==> src/rtl/multicycle_control_if.sv <==
// Handshake and control bundle between fetch/memory side and the multicycle control FSM.
interface multicycle_control_if #(
    parameter int ALUOP_W = 4,
    parameter int CNT_W   = 16
);
    logic               instr_valid;
    logic [31:0]        instruction;
    logic               instr_ready;
    logic               mem_ready;
    logic [ALUOP_W-1:0] ALUOp;
    logic               ALUSrc;
    logic               MemtoReg;
    logic               MemRead;
    logic               MemWrite;
    logic               RegWrite;
    logic               Branch;
    logic               PCWrite;
    logic               IRWrite;
    logic               illegal;
    logic [2:0]         state;
    logic [CNT_W-1:0]   retired;

    modport master (
        output instr_valid, instruction, mem_ready,
        input  instr_ready, ALUOp, ALUSrc, MemtoReg, MemRead, MemWrite,
               RegWrite, Branch, PCWrite, IRWrite, illegal, state, retired
    );

    modport slave (
        input  instr_valid, instruction, mem_ready,
        output instr_ready, ALUOp, ALUSrc, MemtoReg, MemRead, MemWrite,
               RegWrite, Branch, PCWrite, IRWrite, illegal, state, retired
    );
endinterface

==> src/rtl/multicycle_control.sv <==
// Multicycle RV32 subset control FSM: fetch handshake, decode, exec, memory wait with timeout, writeback.
// state  | meaning
// IDLE   | ready for a new instruction, latch IR on instr_valid
// DECODE | classify IR, illegal encodings go to TRAP
// EXEC   | ALU step; branches retire here
// MEM    | hold MemRead/MemWrite until mem_ready or timeout
// WB     | register writeback and PC update
// TRAP   | sticky illegal state, left only by rst
module multicycle_control #(
    parameter int ALUOP_W     = 4,
    parameter int MEM_TIMEOUT = 15,
    parameter int EN_ORI      = 1,
    parameter int CNT_W       = 16
) (
    input logic clk,
    input logic rst,
    multicycle_control_if.slave bus
);
    typedef enum logic [2:0] {
        IDLE   = 3'd0,
        DECODE = 3'd1,
        EXEC   = 3'd2,
        MEM    = 3'd3,
        WB     = 3'd4,
        TRAP   = 3'd5
    } state_t;

    typedef enum logic [1:0] {K_ALU, K_BR, K_LW, K_SW} kind_t;

    localparam logic [7:0] WAIT_LAST = 8'(MEM_TIMEOUT - 1);

    state_t           st_q, st_d;
    logic [31:0]      ir;
    logic [7:0]       wait_cnt;
    logic [CNT_W-1:0] retired_q;
    kind_t            kind_q, dec_kind;
    logic [3:0]       op_q, dec_op;
    logic             src_q, dec_src, dec_legal;
    logic             retire, cnt_clr, cnt_inc, hold;
    logic             ready, irwrite, mrd, mwr, rw, m2r, br, pcw;
    logic [6:0]       opcode;
    logic [2:0]       funct3;
    logic [6:0]       funct7;
    logic             unused_ir;

    assign opcode    = ir[6:0];
    assign funct3    = ir[14:12];
    assign funct7    = ir[31:25];
    assign unused_ir = ^{ir[24:15], ir[11:7]};

    always_comb begin
        dec_kind  = K_ALU;
        dec_op    = 4'b0000;
        dec_src   = 1'b0;
        dec_legal = 1'b0;
        case (opcode)
            7'b0110011: begin
                if (funct7 == 7'b0000000) begin
                    case (funct3)
                        3'b000:  begin dec_legal = 1'b1; dec_op = 4'b0010; end
                        3'b111:  begin dec_legal = 1'b1; dec_op = 4'b0000; end
                        3'b110:  begin dec_legal = 1'b1; dec_op = 4'b0001; end
                        default: dec_legal = 1'b0;
                    endcase
                end else if (funct7 == 7'b0100000 && funct3 == 3'b000) begin
                    dec_legal = 1'b1;
                    dec_op    = 4'b0110;
                end
            end
            7'b1100011: begin
                if (funct3 == 3'b000 || funct3 == 3'b100) begin
                    dec_legal = 1'b1;
                    dec_kind  = K_BR;
                    dec_op    = 4'b0110;
                end
            end
            7'b0000011: begin
                if (funct3 == 3'b010) begin
                    dec_legal = 1'b1;
                    dec_kind  = K_LW;
                    dec_op    = 4'b0010;
                    dec_src   = 1'b1;
                end
            end
            7'b0100011: begin
                if (funct3 == 3'b010) begin
                    dec_legal = 1'b1;
                    dec_kind  = K_SW;
                    dec_op    = 4'b0010;
                    dec_src   = 1'b1;
                end
            end
            7'b0110111: begin
                dec_legal = 1'b1;
                dec_op    = 4'b0100;
                dec_src   = 1'b1;
            end
            7'b0010011: begin
                if (funct3 == 3'b000) begin
                    dec_legal = 1'b1;
                    dec_op    = 4'b0010;
                    dec_src   = 1'b1;
                end else if (funct3 == 3'b110 && EN_ORI != 0) begin
                    dec_legal = 1'b1;
                    dec_op    = 4'b0001;
                    dec_src   = 1'b1;
                end
            end
            default: dec_legal = 1'b0;
        endcase
    end

    always_comb begin
        st_d    = st_q;
        retire  = 1'b0;
        cnt_clr = 1'b0;
        cnt_inc = 1'b0;
        hold    = 1'b0;
        ready   = 1'b0;
        irwrite = 1'b0;
        mrd     = 1'b0;
        mwr     = 1'b0;
        rw      = 1'b0;
        m2r     = 1'b0;
        br      = 1'b0;
        pcw     = 1'b0;
        case (st_q)
            IDLE: begin
                ready = 1'b1;
                if (bus.instr_valid) begin
                    irwrite = 1'b1;
                    st_d    = DECODE;
                end
            end
            DECODE: st_d = dec_legal ? EXEC : TRAP;
            EXEC: begin
                hold = 1'b1;
                case (kind_q)
                    K_BR: begin
                        br     = 1'b1;
                        pcw    = 1'b1;
                        retire = 1'b1;
                        st_d   = IDLE;
                    end
                    K_LW, K_SW: begin
                        cnt_clr = 1'b1;
                        st_d    = MEM;
                    end
                    default: st_d = WB;
                endcase
            end
            MEM: begin
                hold = 1'b1;
                mrd  = (kind_q == K_LW);
                mwr  = (kind_q == K_SW);
                // completion wins over a timeout landing in the same cycle
                if (bus.mem_ready) begin
                    if (kind_q == K_LW) begin
                        st_d = WB;
                    end else begin
                        pcw    = 1'b1;
                        retire = 1'b1;
                        st_d   = IDLE;
                    end
                end else begin
                    cnt_inc = 1'b1;
                    if (wait_cnt == WAIT_LAST) st_d = TRAP;
                end
            end
            WB: begin
                hold   = 1'b1;
                rw     = 1'b1;
                pcw    = 1'b1;
                m2r    = (kind_q == K_LW);
                retire = 1'b1;
                st_d   = IDLE;
            end
            TRAP:    st_d = TRAP;
            default: st_d = TRAP;
        endcase
    end

    always_ff @(posedge clk) begin
        if (rst) begin
            st_q      <= IDLE;
            ir        <= '0;
            wait_cnt  <= '0;
            retired_q <= '0;
            kind_q    <= K_ALU;
            op_q      <= '0;
            src_q     <= 1'b0;
        end else begin
            st_q <= st_d;
            if (irwrite) ir <= bus.instruction;
            if (st_q == DECODE) begin
                kind_q <= dec_kind;
                op_q   <= dec_op;
                src_q  <= dec_src;
            end
            if (cnt_clr)      wait_cnt <= '0;
            else if (cnt_inc) wait_cnt <= wait_cnt + 8'd1;
            if (retire) retired_q <= retired_q + CNT_W'(1);
        end
    end

    assign bus.instr_ready = ready;
    assign bus.IRWrite     = irwrite;
    assign bus.ALUOp       = hold ? ALUOP_W'(op_q) : '0;
    assign bus.ALUSrc      = hold & src_q;
    assign bus.MemtoReg    = m2r;
    assign bus.MemRead     = mrd;
    assign bus.MemWrite    = mwr;
    assign bus.RegWrite    = rw;
    assign bus.Branch      = br;
    assign bus.PCWrite     = pcw;
    assign bus.illegal     = (st_q == TRAP);
    assign bus.state       = st_q;
    assign bus.retired     = retired_q;
endmodule
==> src/flat_wrapper.sv <==
// flat-port wrapper written by rule: the top's interface ports become plain ports
module multicycle_control_flat 
#(
    parameter int ALUOP_W     = 4,
    parameter int MEM_TIMEOUT = 15,
    parameter int EN_ORI      = 1,
    parameter int CNT_W       = 16
)
  (clk, rst, bus_instr_valid, bus_instruction, bus_mem_ready, bus_instr_ready, bus_ALUOp, bus_ALUSrc, bus_MemtoReg, bus_MemRead, bus_MemWrite, bus_RegWrite, bus_Branch, bus_PCWrite, bus_IRWrite, bus_illegal, bus_state, bus_retired);
  multicycle_control_if #(.ALUOP_W(ALUOP_W), .CNT_W(CNT_W)) bus_i ();
  input logic clk;
  input logic rst;
  input wire logic [$bits(bus_i.instr_valid)-1:0] bus_instr_valid;
  input wire logic [$bits(bus_i.instruction)-1:0] bus_instruction;
  input wire logic [$bits(bus_i.mem_ready)-1:0] bus_mem_ready;
  output wire logic [$bits(bus_i.instr_ready)-1:0] bus_instr_ready;
  output wire logic [$bits(bus_i.ALUOp)-1:0] bus_ALUOp;
  output wire logic [$bits(bus_i.ALUSrc)-1:0] bus_ALUSrc;
  output wire logic [$bits(bus_i.MemtoReg)-1:0] bus_MemtoReg;
  output wire logic [$bits(bus_i.MemRead)-1:0] bus_MemRead;
  output wire logic [$bits(bus_i.MemWrite)-1:0] bus_MemWrite;
  output wire logic [$bits(bus_i.RegWrite)-1:0] bus_RegWrite;
  output wire logic [$bits(bus_i.Branch)-1:0] bus_Branch;
  output wire logic [$bits(bus_i.PCWrite)-1:0] bus_PCWrite;
  output wire logic [$bits(bus_i.IRWrite)-1:0] bus_IRWrite;
  output wire logic [$bits(bus_i.illegal)-1:0] bus_illegal;
  output wire logic [$bits(bus_i.state)-1:0] bus_state;
  output wire logic [$bits(bus_i.retired)-1:0] bus_retired;
  assign bus_i.instr_valid = bus_instr_valid;
  assign bus_i.instruction = bus_instruction;
  assign bus_i.mem_ready = bus_mem_ready;
  assign bus_instr_ready = bus_i.instr_ready;
  assign bus_ALUOp = bus_i.ALUOp;
  assign bus_ALUSrc = bus_i.ALUSrc;
  assign bus_MemtoReg = bus_i.MemtoReg;
  assign bus_MemRead = bus_i.MemRead;
  assign bus_MemWrite = bus_i.MemWrite;
  assign bus_RegWrite = bus_i.RegWrite;
  assign bus_Branch = bus_i.Branch;
  assign bus_PCWrite = bus_i.PCWrite;
  assign bus_IRWrite = bus_i.IRWrite;
  assign bus_illegal = bus_i.illegal;
  assign bus_state = bus_i.state;
  assign bus_retired = bus_i.retired;
  multicycle_control #(.ALUOP_W(ALUOP_W), .MEM_TIMEOUT(MEM_TIMEOUT), .EN_ORI(EN_ORI), .CNT_W(CNT_W)) u_core (.clk(clk), .rst(rst), .bus(bus_i));
endmodule
==> config.mk <==
export PLATFORM = ihp-sg13g2
export DESIGN_NAME = multicycle_control_flat
export DESIGN_NICKNAME = d
export VERILOG_FILES = /design/src/rtl/multicycle_control_if.sv /design/src/rtl/multicycle_control.sv /design/src/flat_wrapper.sv
export SDC_FILE = /design/constraint.sdc
export NUM_CORES = 1
export LEC_CHECK = 0
export BUFFER_PORTS_ARGS = -buffer_cell sg13g2_buf_2
export CAP_MARGIN = 30
export CORE_UTILIZATION = 30
export DETAILED_ROUTE_END_ITERATION = 6
export PLACE_DENSITY = 0.47
export RECOVER_POWER = 100
export SYNTH_ARGS = -nofsm -noshare
export SYNTH_HDL_FRONTEND = slang
export SYNTH_SLANG_ARGS = --single-unit
==> constraint.sdc <==
create_clock -name clk -period 2.55 [get_ports clk]
set_input_delay 0.255 -clock clk [delete_from_list [all_inputs] [get_ports clk]]
set_output_delay 0.255 -clock clk [all_outputs]
set_load 0.05 [all_outputs]
Word level (Yosys, flattened, before mapping)
Index checks and enable logic that the tools add are counted.
{ "word_totals": {"out_inout_bits": 33, "register_bits": 66, "elab_cells": 89} }
{ "classes": {"n_mux": 46, "addsub": 2, "bitwise_logic": 1, "reduce_logical": 11, "n_eq_ne": 22} }
{ "ops": {"columns": ["op", "n"], "rows": [
  ["$eq 7x6->1 const B", 4],
  ["$mux 1", 25],
  ["$mux 3", 7],
  ["$pmux 4 s5", 1],
  ["$add 16x1->16 const B", 1],
  ["$eq 3x3->1 const B", 5],
  ["$pmux 3 s5", 1],
  ["$mux 4", 3],
  ["$eq 3x2->1 const B", 3],
  ["$add 8x1->8 const B", 1],
  ["$eq 8x4->1 const B", 1],
  ["$eq 7x2->1 const B", 1],
  ["$eq 7x5->1 const B", 1],
  ["$eq 7x7->1 const B", 1],
  ["$logic_not 7->1", 1],
  ["$logic_not 3->1", 2],
  ["$mux 2", 3],
  ["$pmux 1 s3", 2],
  ["$pmux 2 s3", 1],
  ["$pmux 3 s2", 1],
  ["$reduce_or 2->1", 3],
  ["$reduce_or 3->1", 2],
  ["$pmux 1 s5", 1],
  ["$eq 2x2->1 const B", 2],
  ["other kinds (9)", 9]
]} }

Depth between registers and ports, before layout
Gate-level depths: netlist (run 1).
{ "depth": {"ltp_word": 7, "mapped_depth": 7, "mapped_depth_nobuf": 5} }

Worst setup path after synthesis (run 1)
No wires, ideal clock.
{ "synth_timing": {"path_kind": "flip-flop to flip-flop", "start": "reg u_core.st_q[0] (netlist: u_core.bus.state[0])", "end": "reg u_core.ir[0]", "path_slack_ps": 948, "arrival_time_ps": 1475, "path_stages_with_launch": 8, "cell_sequence": "dfrbpq_1 buf_2 nor3_2 nand2_2 inv_2 buf_2 nand2_1 a21oi_1"} }
{ "synth_via": {"elab_chain_cells": 2} }
{ "synth_rtl": {"columns": ["item", "line", "rtl"], "rows": [
  ["start, declared", "multicycle_control.sv:32", "state_t st_q, st_d;"],
  ["start signal, assigned", "multicycle_control.sv:193", "st_q <= st_d;"],
  ["$logic_not 3->1", "multicycle_control.sv:127", "case (st_q)"],
  ["$mux 1", "multicycle_control.sv:127", null],
  ["named net bus_IRWrite", "flat_wrapper.sv:25", "output wire logic [$bits(bus_i.IRWrite)-1:0] bus_IRWrite;"],
  ["end signal, assigned", "multicycle_control.sv:194", "if (irwrite) ir <= bus.instruction;"],
  ["end, declared", "multicycle_control.sv:33", "logic [31:0] ir;"]
]} }
The timed path passes the listed nets, and every way through them passes these cells.
A chain may end at the register's enable or synchronous reset.

Final worst setup path (run 1)
{ "layout_timing": {"start": "reg u_core.st_q[0] (netlist: u_core.bus.state[0])", "end": "out bus_IRWrite"} }
{ "layout_via": {"elab_chain_cells": 2} }
{ "layout_rtl": {"columns": ["item", "line"], "rows": [
  ["$logic_not 3->1", "multicycle_control.sv:127"],
  ["$mux 1", "multicycle_control.sv:127"],
  ["end, declared", "flat_wrapper.sv:25"]
]} }
Every way passes these cells.

==> results of run 1 <==
area by class of cell:
type	instances	area, µm²	area share (%)
inverter	17	92.5	1.53
multi-input combinational	251	2420	40.2
clock inverter	6	32.7	0.541
sequential	50	2450	40.6
timing repair buffer	68	533	8.84
clock buffer	9	131	2.17
tie	51	370	6.14
registers in the layout (all words and copies together), names as in the netlist:
register / count
u_core.bus.retired: 16
u_core.ir: 17
u_core.wait_cnt: 8
u_core.kind_q: 2
u_core.op_q: 3
u_core.src_q: 1
u_core.bus.state: 3
worst paths after layout:
kind | start | endpoint | slack (ps) | cells after the start
max | u_core.bus.state[0]$_SDFFE_PP0P_ | bus_IRWrite | 720 | 5
min | rst | u_core.op_q[0]$_SDFFE_PP0P_ | 170 | 2
max reg2reg | u_core.bus.state[0]$_SDFFE_PP0P_ | u_core.ir[12]$_SDFFE_PP0P_ | 900 | 7
min reg2reg | u_core.op_q[2]$_SDFFE_PP0P_ | u_core.op_q[2]$_SDFFE_PP0P_ | 290 | 2
metrics by stage:
stage,util [%],std cells
finish,36.0,452
global route,36.0,452
CTS,36.5,452
detailed placement,35.6,437
global placement,35.6,437
floorplan,-,381
metal layers:
layer	part of all wire (%)	vias up	global-route usage, %
Metal1	-	1360	-
Metal2	51	1075	11.7
Metal3	49	20	8.50
Metal4	0.45	0	0
Metal5	0	-	0
worst register-to-register path: cells and delay by family, from the launching register on:
family / cells / stage delay, ps
flip-flops: 1 / 250
buffers and inverters: 3 / 520
AND/OR/NAND/NOR: 3 / 660
AO/OA/AOI/OAI: 1 / 80
where the power goes:
group          internal (W)  switching [W]  total [W]
combinational      0.000139       0.000328   0.000467
sequential          0.00117      0.0000485    0.00122
clock              0.000137       0.000182   0.000320
synth_stat cells, types with 8 or more instances:
master and n:
nor2b_1 11, mux2_1 10, inv_1 16, nand2_1 51, buf_1 8, and2_1 9
dfrbpq_1 50, nor3_1 11, nand4_1 8, nand3_1 11, nor2_1 34, o21ai_1 20
a21oi_1 29
kinds of logic after synthesis:
family | count (synthesis) | synth area share [%]
AO/OA/AOI/OAI | 56 | 10.3
XOR/XNOR | 12 | 3.37
flip-flops | 50 | 47.4
other | 2 | 0.281
buffers and inverters | 29 | 4.63
multiplexers | 10 | 3.51
AND/OR/NAND/NOR | 173 | 30.5
==> summary.md, run 1 <==
| Metric | Value |
|---|---|
| H-tree depth | 3 |
| Slowest cell delay on critical path | 290 ps |
| Num rows | 34 |
| GRT overflow | 0 |
| GP Congestion | around 0.49 |
| Synthesized area | roughly 0.0052 mm² |
| Worst hold slack | 173 ps |
| Critical path startpoint category | flop |
| Critical path fanouts, max | 8 |
| Top cells by area, synth | dfrbpq_1, nand2_1, a21oi_1, nor2_1, mux2_1 |
| Post-route design area | 0.00603 mm² |
| Root buf cell | buf_4 |
| CP Buf/Inv Count | 3 |
| Setup violators final | 0 |
| Share of post-route cells with drive strength above 1 | 7.52% |
| Worst Skew | 7.39 ps |
| Tot Pwr | 0.00200 W |
| Mean Syn Cell Area | 15.6 µm² |
| Die X | 166 µm |
| I/O pin cnt | slightly below 70 |
| Pre-antenna DRT Iters | 4 |
| Post-layout min period | 1830 ps |
| Pin count of the biggest net entering global routing | 9 |
| Crit-path cells | buf_1 -> nor3_1 -> nand2_1 -> inv_1 -> buf_2 |
| Initial antenna violation count | 0 |
| CTS tree | done |
| Initial Utilization | 30.8% |
| Critical Path Slowest Stage Cell | nand2_1 |
| Placed inst area | 0.00597 mm² |
| Ys flop type | dfrbpq_1 |
| Drc violations | 0 |
| RSZ-0062 raised after global routing | false |
| WL Metal2 | 4.92 mm |
| Commonest non-fill, non-tap cell in the layout | nand2_1 |
| Leakage power | between 600 and 700 nW |
| CP top delay family | simple AND/OR/NAND/NOR gates |
| HP Class | in -> reg |
| Core area | 0.0168 mm² |
| Final Slew Violations | 0 |
| Worst-path clk slew | 50 ps |
| Critical path endpoint category | output port |
| Post-CTS sizing | 0 |
| Max-fanout violation count | 0 |
| Most frequent cells in the layout | nand2_1, dfrbpq_1, tiehi, buf_1, nor2_1 |
| Total die area | 0.0276 mm² |
| Clock latency on the worst-skew pair | 240 ps |
| DR WL/cell | 21.5 µm |
| Via density | 5.43 |
| DP HPWL | 7.63 mm |
| Vias in the first global route | 2590 |
| Area Growth Syn to Fin | 16.7% |
| Worst Max-Slew Pin Slew | 581 ps |
| Tap cells | 0 |
| Max-Cap Viols | 0 |
| Final wirelength | between 9 and 10 mm |
| Chip Height | around 170 µm |
| DRT antenna net count | 0 |
| Pwr/cell area | about 330 mW/mm² |
| Fmax | 547 MHz |
| Worst VDD drop | 4.72 mV |
| Worst path arrival time | 1570 ps |
| Global-route usage over all layers | between 4 and 5% |
| Area share of the leading cell type in the synthesized netlist | 47.4% |
| Yosys top cell by area | dfrbpq_1 |
| Synthesized flop and latch total | 50 |
| Total CTS buffers | 9 |
| Worst Path Required | 2300 ps |
| Metal3 wire length | ~4.8 mm |
| Port bufs | 52 |
| Nets@finish | 484 |
| Filler cells | 1137 |
| Sequential share of the synthesized area | between 40% and 50% |
| DP Worst Slack | 1110 ps |
| Mapped Cells | 332 |
| WL Metal4 | 44 µm |
| WS Path Type | reg -> out |
| Outcome | finished clean |
| Post-CTS Setup Repair Bufs | 0 |
| Hold_buf cts | 0 |
| Slew HR | between 70% and 80% |
| Endpoints failing hold | 0 |
| Antenna cells | 0 |
| Clock Path Buffers | 2 |
| CTS Sinks | 50 |
| Period Utilization, post-route | 71.7% |
| DR iter-0 viols | 130 |
| Netlist cell types | 38 |
| Vias | 2455 |
| Worst setup margin | 722 ps |
| First-pass GRT wire length | 15.8 mm |
| Setup TNS | 0 ps |
| Synth warn | 1 |
Note: power is estimated with default switching activity, not from simulation.
==> run 2, diff against run 1 <==
Settings changed: PLACE_DENSITY 0.47 to 0.49.
Clock period 2.55 ns to 1.58 ns, I/O delays scaled along.
==> run 2 against run 1 <==
  * Global-route usage grew 0.18 points
  * Critical endpoint unchanged
  * Register-to-register slack worse by 770 ps
  * Combinational power grew 71%
  * Clock skew shrank 3.2 ps
  * Highest routed layer unchanged
  * Largest power group unchanged
  * Critical path depth up 1
==> summary.md, run 2 (same netlist as run 1, synthesis figures left out) <==
| Metric | Value |
|---|---|
| Outcome | finished clean |
| Worst Skew | between 4 and 5 ps |
| Post-route design area | 0.00612 mm² |
| Core area | 0.0168 mm² |
| Area Growth Syn to Fin | 18.3% |
| Port bufs | 52 |
| Max-fanout violation count | 0 |
| CTS tree | done |
| HP Class | in -> reg |
| Total CTS buffers | 9 |
| Leakage power | ~670 nW |
| Final Slew Violations | 0 |
| Tap cells | 0 |
| Nets@finish | 491 |
| Most flops, register | u_core.ir |
| Max FFs per register | 17 |
| Share of post-route cells with drive strength above 1 | 8.28% |
| DRT antenna net count | 0 |
| Initial antenna violation count | 0 |
| Via density | 5.37 |
| Total die area | between 0.02 and 0.03 mm² |
| Initial Utilization | 30.8% |
| Fmax | 678 MHz |
| Period Utilization, post-route | between 90% and 100% |
| Critical path startpoint category | flop |
| Global-route usage over all layers | 5.15% |
| DP Worst Slack | about 250 ps |
| Worst VDD drop | 4.40 mV |
| Filler cells | 1155 |
| R2r setup slk | 130 ps |
| Antenna cells | 0 |
| Endpoints failing hold | 0 |
| Post-Place Cells | 440 |
| Vias | 2465 |
| DR WL/cell | between 20 and 25 µm |
| GRT overflow | 0 |
| FF-to-FF Start | u_core.bus.state[0]$_SDFFE_PP0P_ |
| I/O pin cnt | around 70 |
| Pre-antenna DRT Iters | 4 |
| GP Congestion | between 0.4 and 0.5 |
| Vias in the first global route | 2687 |
| Depth of the most critical reg-to-reg path | 6 |
| Placed inst area | 0.00599 mm² |
| Fin util | 36.5% |
| DP HPWL | 7.69 mm |
| Reg2reg end | u_core.bus.state[0]$_SDFFE_PP0P_ |
| Setup TNS | 0 ps |
| Num rows | 34 |
| Crit path launch | u_core.bus.state[0]$_SDFFE_PP0P_ |
| Worst Max-Slew Pin Slew | 523 ps |
| Worst-path clk slew | 50 ps |
| Setup violators final | 0 |
| Post-layout min period | between 1000 and 1500 ps |
| DR iter-0 viols | 91 |
| Commonest non-fill, non-tap cell in the layout | buf_1 |
| WS Path Type | reg -> out |
| Clock latency on the worst-skew pair | between 200 and 250 ps |
| Final instance count without filler cells | around 460 |
| Final wirelength | ~9.9 mm |
| Worst Path Required | 1420 ps |
| Worst setup margin | 106 ps |
| Worst path arrival time | 1320 ps |
| Hold path endpoint | u_core.kind_q[0]$_SDFFE_PP0P_ |
| H-tree depth | 3 |
| Drc violations | 0 |
| Chip Height | 166 µm |
| RSZ-0062 raised after global routing | false |
| Root buf cell | buf_4 |
| Clock Path Buffers | 2 |
| Pin count of the biggest net entering global routing | 9 |
| Critical path fanouts, max | 8 |
| CTS Sinks | 50 |
| First-pass GRT wire length | 16.5 mm |
| Max-Cap Viols | 0 |
| Hold_buf cts | 0 |
| Critical path endpoint category | output port |
| Die X | 166 µm |
| Slew HR | 79.2% |
| HP Start | rst |
| Pwr/cell area | 537 mW/mm² |
| Most frequent cells in the layout | buf_1, nand2_1, dfrbpq_1, tiehi, nor2_1 |
| Worst Hold Depth | 2 |
[run 2: critical path: stages (launching register included)]
cell	delay (ps)
dfrbpq_1	240
buf_1	160
nor3_2	180
nand2_2	120
inv_2	90
buf_1	120
buf_2	160
[run 2: metrics by stage]
stage	hold WS, ps	power (W)
finish	77.4	0.00328
global route	62.9	0.00346
CTS	68.8	0.00332
detailed placement	290	0.00278
global placement	286	0.00277
floorplan	264	0.00259
[run 2: power breakdown]
part           internal, W  total, W  switching, W
combinational     0.000247  0.000800      0.000553
clock             0.000222  0.000521      0.000298
sequential         0.00188   0.00196     0.0000782
[run 2: layout make-up]
class	instances	area, µm²	share of cell area, %
clock buffer	9	131	2.14
clock inverter	6	32.7	0.534
inverter	17	94.3	1.54
multi-input combinational	251	2460	40.2
sequential	50	2450	40.0
tie	51	370	6.05
timing repair buffer	75	582	9.52
[run 2: worst max path at each step]
stage,to,slack (ps),depth (start not counted)
2_1_floorplan,u_core.ir[0]$_SDFFE_PP0P_,40,7
3_3_place_gp,u_core.bus.retired[3]$_SDFFE_PP0P_,260,6
3_5_place_dp,u_core.ir[13]$_SDFFE_PP0P_,250,8
4_1_cts,bus_IRWrite,50,7
5_1_grt,u_core.bus.state[0]$_SDFFE_PP0P_,4,6
6_report,bus_IRWrite,110,6
[run 2: what timing repair did]
item                       in CTS  in global routing
pin swaps                       1                  1
resized for setup               0                  0
setup endpoints to repair       1                  1
setup buffers                   1                  3
[run 2: per-layer routing]
metal	global-route usage [%]	vias up	wire length [µm]
Metal1	-	1376	-
Metal2	12.0	1077	5000
Metal3	8.91	12	4830
Metal4	0	0	46
Metal5	0	-	0
==> run 3, diff against run 2 <==
Settings changed: ABC_AREA set to 1, PLACE_DENSITY 0.49 to 0.5.
==> run 3 against run 2 <==
  * Final area is 6.4% lower
  * Critical endpoint is now u_core.bus.retired[14]$_SDFFE_PP0P_
  * Clock power is 2% lower
  * Area after synthesis is 8.8% lower
  * Critical path type is now reg -> reg
  * Routed wire length is 11% lower
  * Global-route usage is 0.28 points lower
==> summary.md, run 3 <==
| Metric | Value |
|---|---|
| DRT antenna net count | 0 |
| Final wirelength | 8.75 mm |
| Max-Cap Viols | 0 |
| Sequential share of the synthesized area | just over 50% |
| Via density | slightly below 5 |
| WL Metal4 | 71 µm |
| Worst-path clk slew | 50 ps |
| Worst Hold Depth | 3 |
| Worst Path Required | ~1700 ps |
| Most common cell in the netlist | dfrbpq_1 |
| Setup violators final | 0 |
| First-pass GRT wire length | 14.3 mm |
| Period Utilization, post-route | 89.5% |
| Initial Utilization | 31.2% |
| Top cells by area, synth | dfrbpq_1, nor2_1, inv_1, a21oi_1, o21ai_1 |
| Share of post-route cells with drive strength above 1 | 12.2% |
| Combinational fraction of design power | 25.6% |
| Placed inst area | 0.00557 mm² |
| Critical path endpoint category | flop |
| Worst path arrival time | approximately 1500 ps |
| Area Growth Syn to Fin | 21.5% |
| I/O pin cnt | 69 |
| Top cells by count, synth | dfrbpq_1, inv_1, nor2_1 |
| Setup TNS | 0 ps |
| Leakage power | 589 nW |
| Mean Syn Cell Area | ~15 µm² |
| Synthesized area | 0.00471 mm² |
| Sw frac | 29.1% |
| Total die area | 0.0257 mm² |
| Synthesized flop and latch total | 50 |
| R2r setup slk | 170 ps |
| Nets@finish | just under 500 |
| Outcome | finished clean |
| Most frequent cells in the layout | inv_1, tiehi, buf_1, dfrbpq_1, nor2_1 |
| HP Start | bus_instruction[0] |
| Fmax | 707 MHz |
| Root buf cell | buf_4 |
| Post-route design area | approximately 0.0057 mm² |
| Mapped Cells | 323 |
| Hold path endpoint | u_core.ir[0]$_SDFFE_PP0P_ |
| DR iter-0 viols | 80 |
| WS Path Type | reg -> reg |
| Pin count of the biggest net entering global routing | 9 |
| Pre-antenna DRT Iters | 4 |
| Yosys top cell by area | dfrbpq_1 |
| Endpoints failing hold | 0 |
| Global-route usage over all layers | 4.87% |
| Initial antenna violation count | 0 |
| Die X | 160 µm |
| GRT overflow | 0 |
| Chip Height | between 150 and 200 µm |
| GP Congestion | ~0.50 |
| HP Class | in -> reg |
| Core area | 0.0151 mm² |
| Reg power frac | 60.0% |
| Num rows | 32 |
| Worst Skew | between 4 and 5 ps |
| Post-layout min period | 1410 ps |
| Critical path startpoint category | flop |
| Tot Pwr | 0.00357 W |
| DP HPWL | 6.99 mm |
| Crit path launch | u_core.bus.state[1]$_SDFFE_PP0P_ |
| Clock group share of total power | 14.4% |
| Critical path fanouts, max | 7 |
| H-tree depth | 3 |
| Max FFs per register | 17 |
| Ys flop type | dfrbpq_1 |
| DR WL/cell | 19.5 µm |
| Int Pwr | around 0.0025 W |
| Switching Power | 0.00104 W |
| Most flops, register | u_core.ir |
| Depth of the most critical reg-to-reg path | 11 |
| FF-to-FF Start | u_core.bus.state[1]$_SDFFE_PP0P_ |
| Worst VDD drop | 12.6 mV |
| Netlist cell types | 28 |
| Clock Path Buffers | 2 |
| Vias in the first global route | 2366 |
| RSZ-0062 raised after global routing | false |
| Clock latency on the worst-skew pair | between 200 and 250 ps |
| Port bufs | 52 |
| Metal3 wire length | 3.91 mm |
| Drc violations | 0 |
| CTS tree | done |
| Reg2reg end | u_core.bus.retired[14]$_SDFFE_PP0P_ |
| Pwr/cell area | 623 mW/mm² |
| Slew HR | a little under nine tenths |
| Antenna cells | 0 |
| Total CTS buffers | 9 |
| Final Slew Violations | 0 |
| Synth warn | 1 |
| Commonest non-fill, non-tap cell in the layout | inv_1 |
| Max-fanout violation count | 0 |
| Tap cells | 0 |
| Worst Max-Slew Pin Slew | 345 ps |
| Vias | between 2k and 2.5k |
| CTS Sinks | 50 |
| WL Metal2 | 4.77 mm |
| Area share of the leading cell type in the synthesized netlist | 52.0% |
==> run 3: worst max path at each step <==
stage                                           to  cells past startpoint
2_1_floorplan  u_core.bus.retired[14]$_SDFFE_PP0P_                     11
3_3_place_gp   u_core.bus.retired[14]$_SDFFE_PP0P_                     12
3_5_place_dp   u_core.bus.retired[14]$_SDFFE_PP0P_                     12
4_1_cts                                bus_IRWrite                      7
5_1_grt            u_core.wait_cnt[7]$_SDFFE_PP0P_                     13
6_report       u_core.bus.retired[14]$_SDFFE_PP0P_                     11
==> run 3: power groups by stage <==
stage	Combinational (W)	Clock, W	Sequential (W)
global route	0.00103	0.000601	0.00216
CTS	0.000931	0.000547	0.00214
floorplan	0.000597	0	0.00221
global placement	0.000916	0	0.00217
detailed placement	0.000927	0	0.00217
finish	0.000912	0.000513	0.00214
==> run 3: what timing repair did <==
item	4_1_cts	5_1_grt
setup buffers	0	6
gates resized for setup	0	3
hold buffers	0	0
hold endpoints to repair	0	0
endpoints found under the setup margin	0	3
==> run 3: stage by stage <==
stage	worst slack (ps)	hold slack [ps]	util, %	cells
final	165	127	37.9	449
after detailed placement	165	280	36.9	428
after global placement	184	279	36.9	428
after global routing	6.67	99.1	37.9	449
after CTS	114	113	38.0	443
after floorplan	-104	267	-	372
==> run 3: worst max-delay path: stages, from the launching register on <==
cell	delay, ps
dfrbpq_2	230
inv_1	70
nor4_2	170
nand2_2	90
nand2_2	90
nand4_1	180
nor3_2	160
nand2_2	110
inv_2	60
nand3_1	70
nand2_1	50
nor2_1	30
==> run 3: cell families after synthesis <==
kind of cell              synth area share, %
and+or+nand+nor                          27.5
buffers and inverters                    7.66
xor gates and xnor gates                0.308
DFF                                      52.0
other                                   0.308
AOI/OAI and AO/OA                        12.3
==> run 3: routing by layer <==
layer	up-vias	track usage (%)	part of all wire, %
Metal1	1286	-	-
Metal2	937	12.0	54
Metal3	8	7.95	45
Metal4	0	0	0.81
Metal5	-	0	0
==> run 3: layout make-up <==
cell class                      instances  area (µm²)
Clock inverter                          6        32.7
Inverter                               51         296
Tie cell                               51         370
Multi-Input combinational cell        212        1890
Fill cell                            1046        9370
Clock buffer                            9         131
Timing Repair Buffer                   70         550
Sequential cell                        50        2450
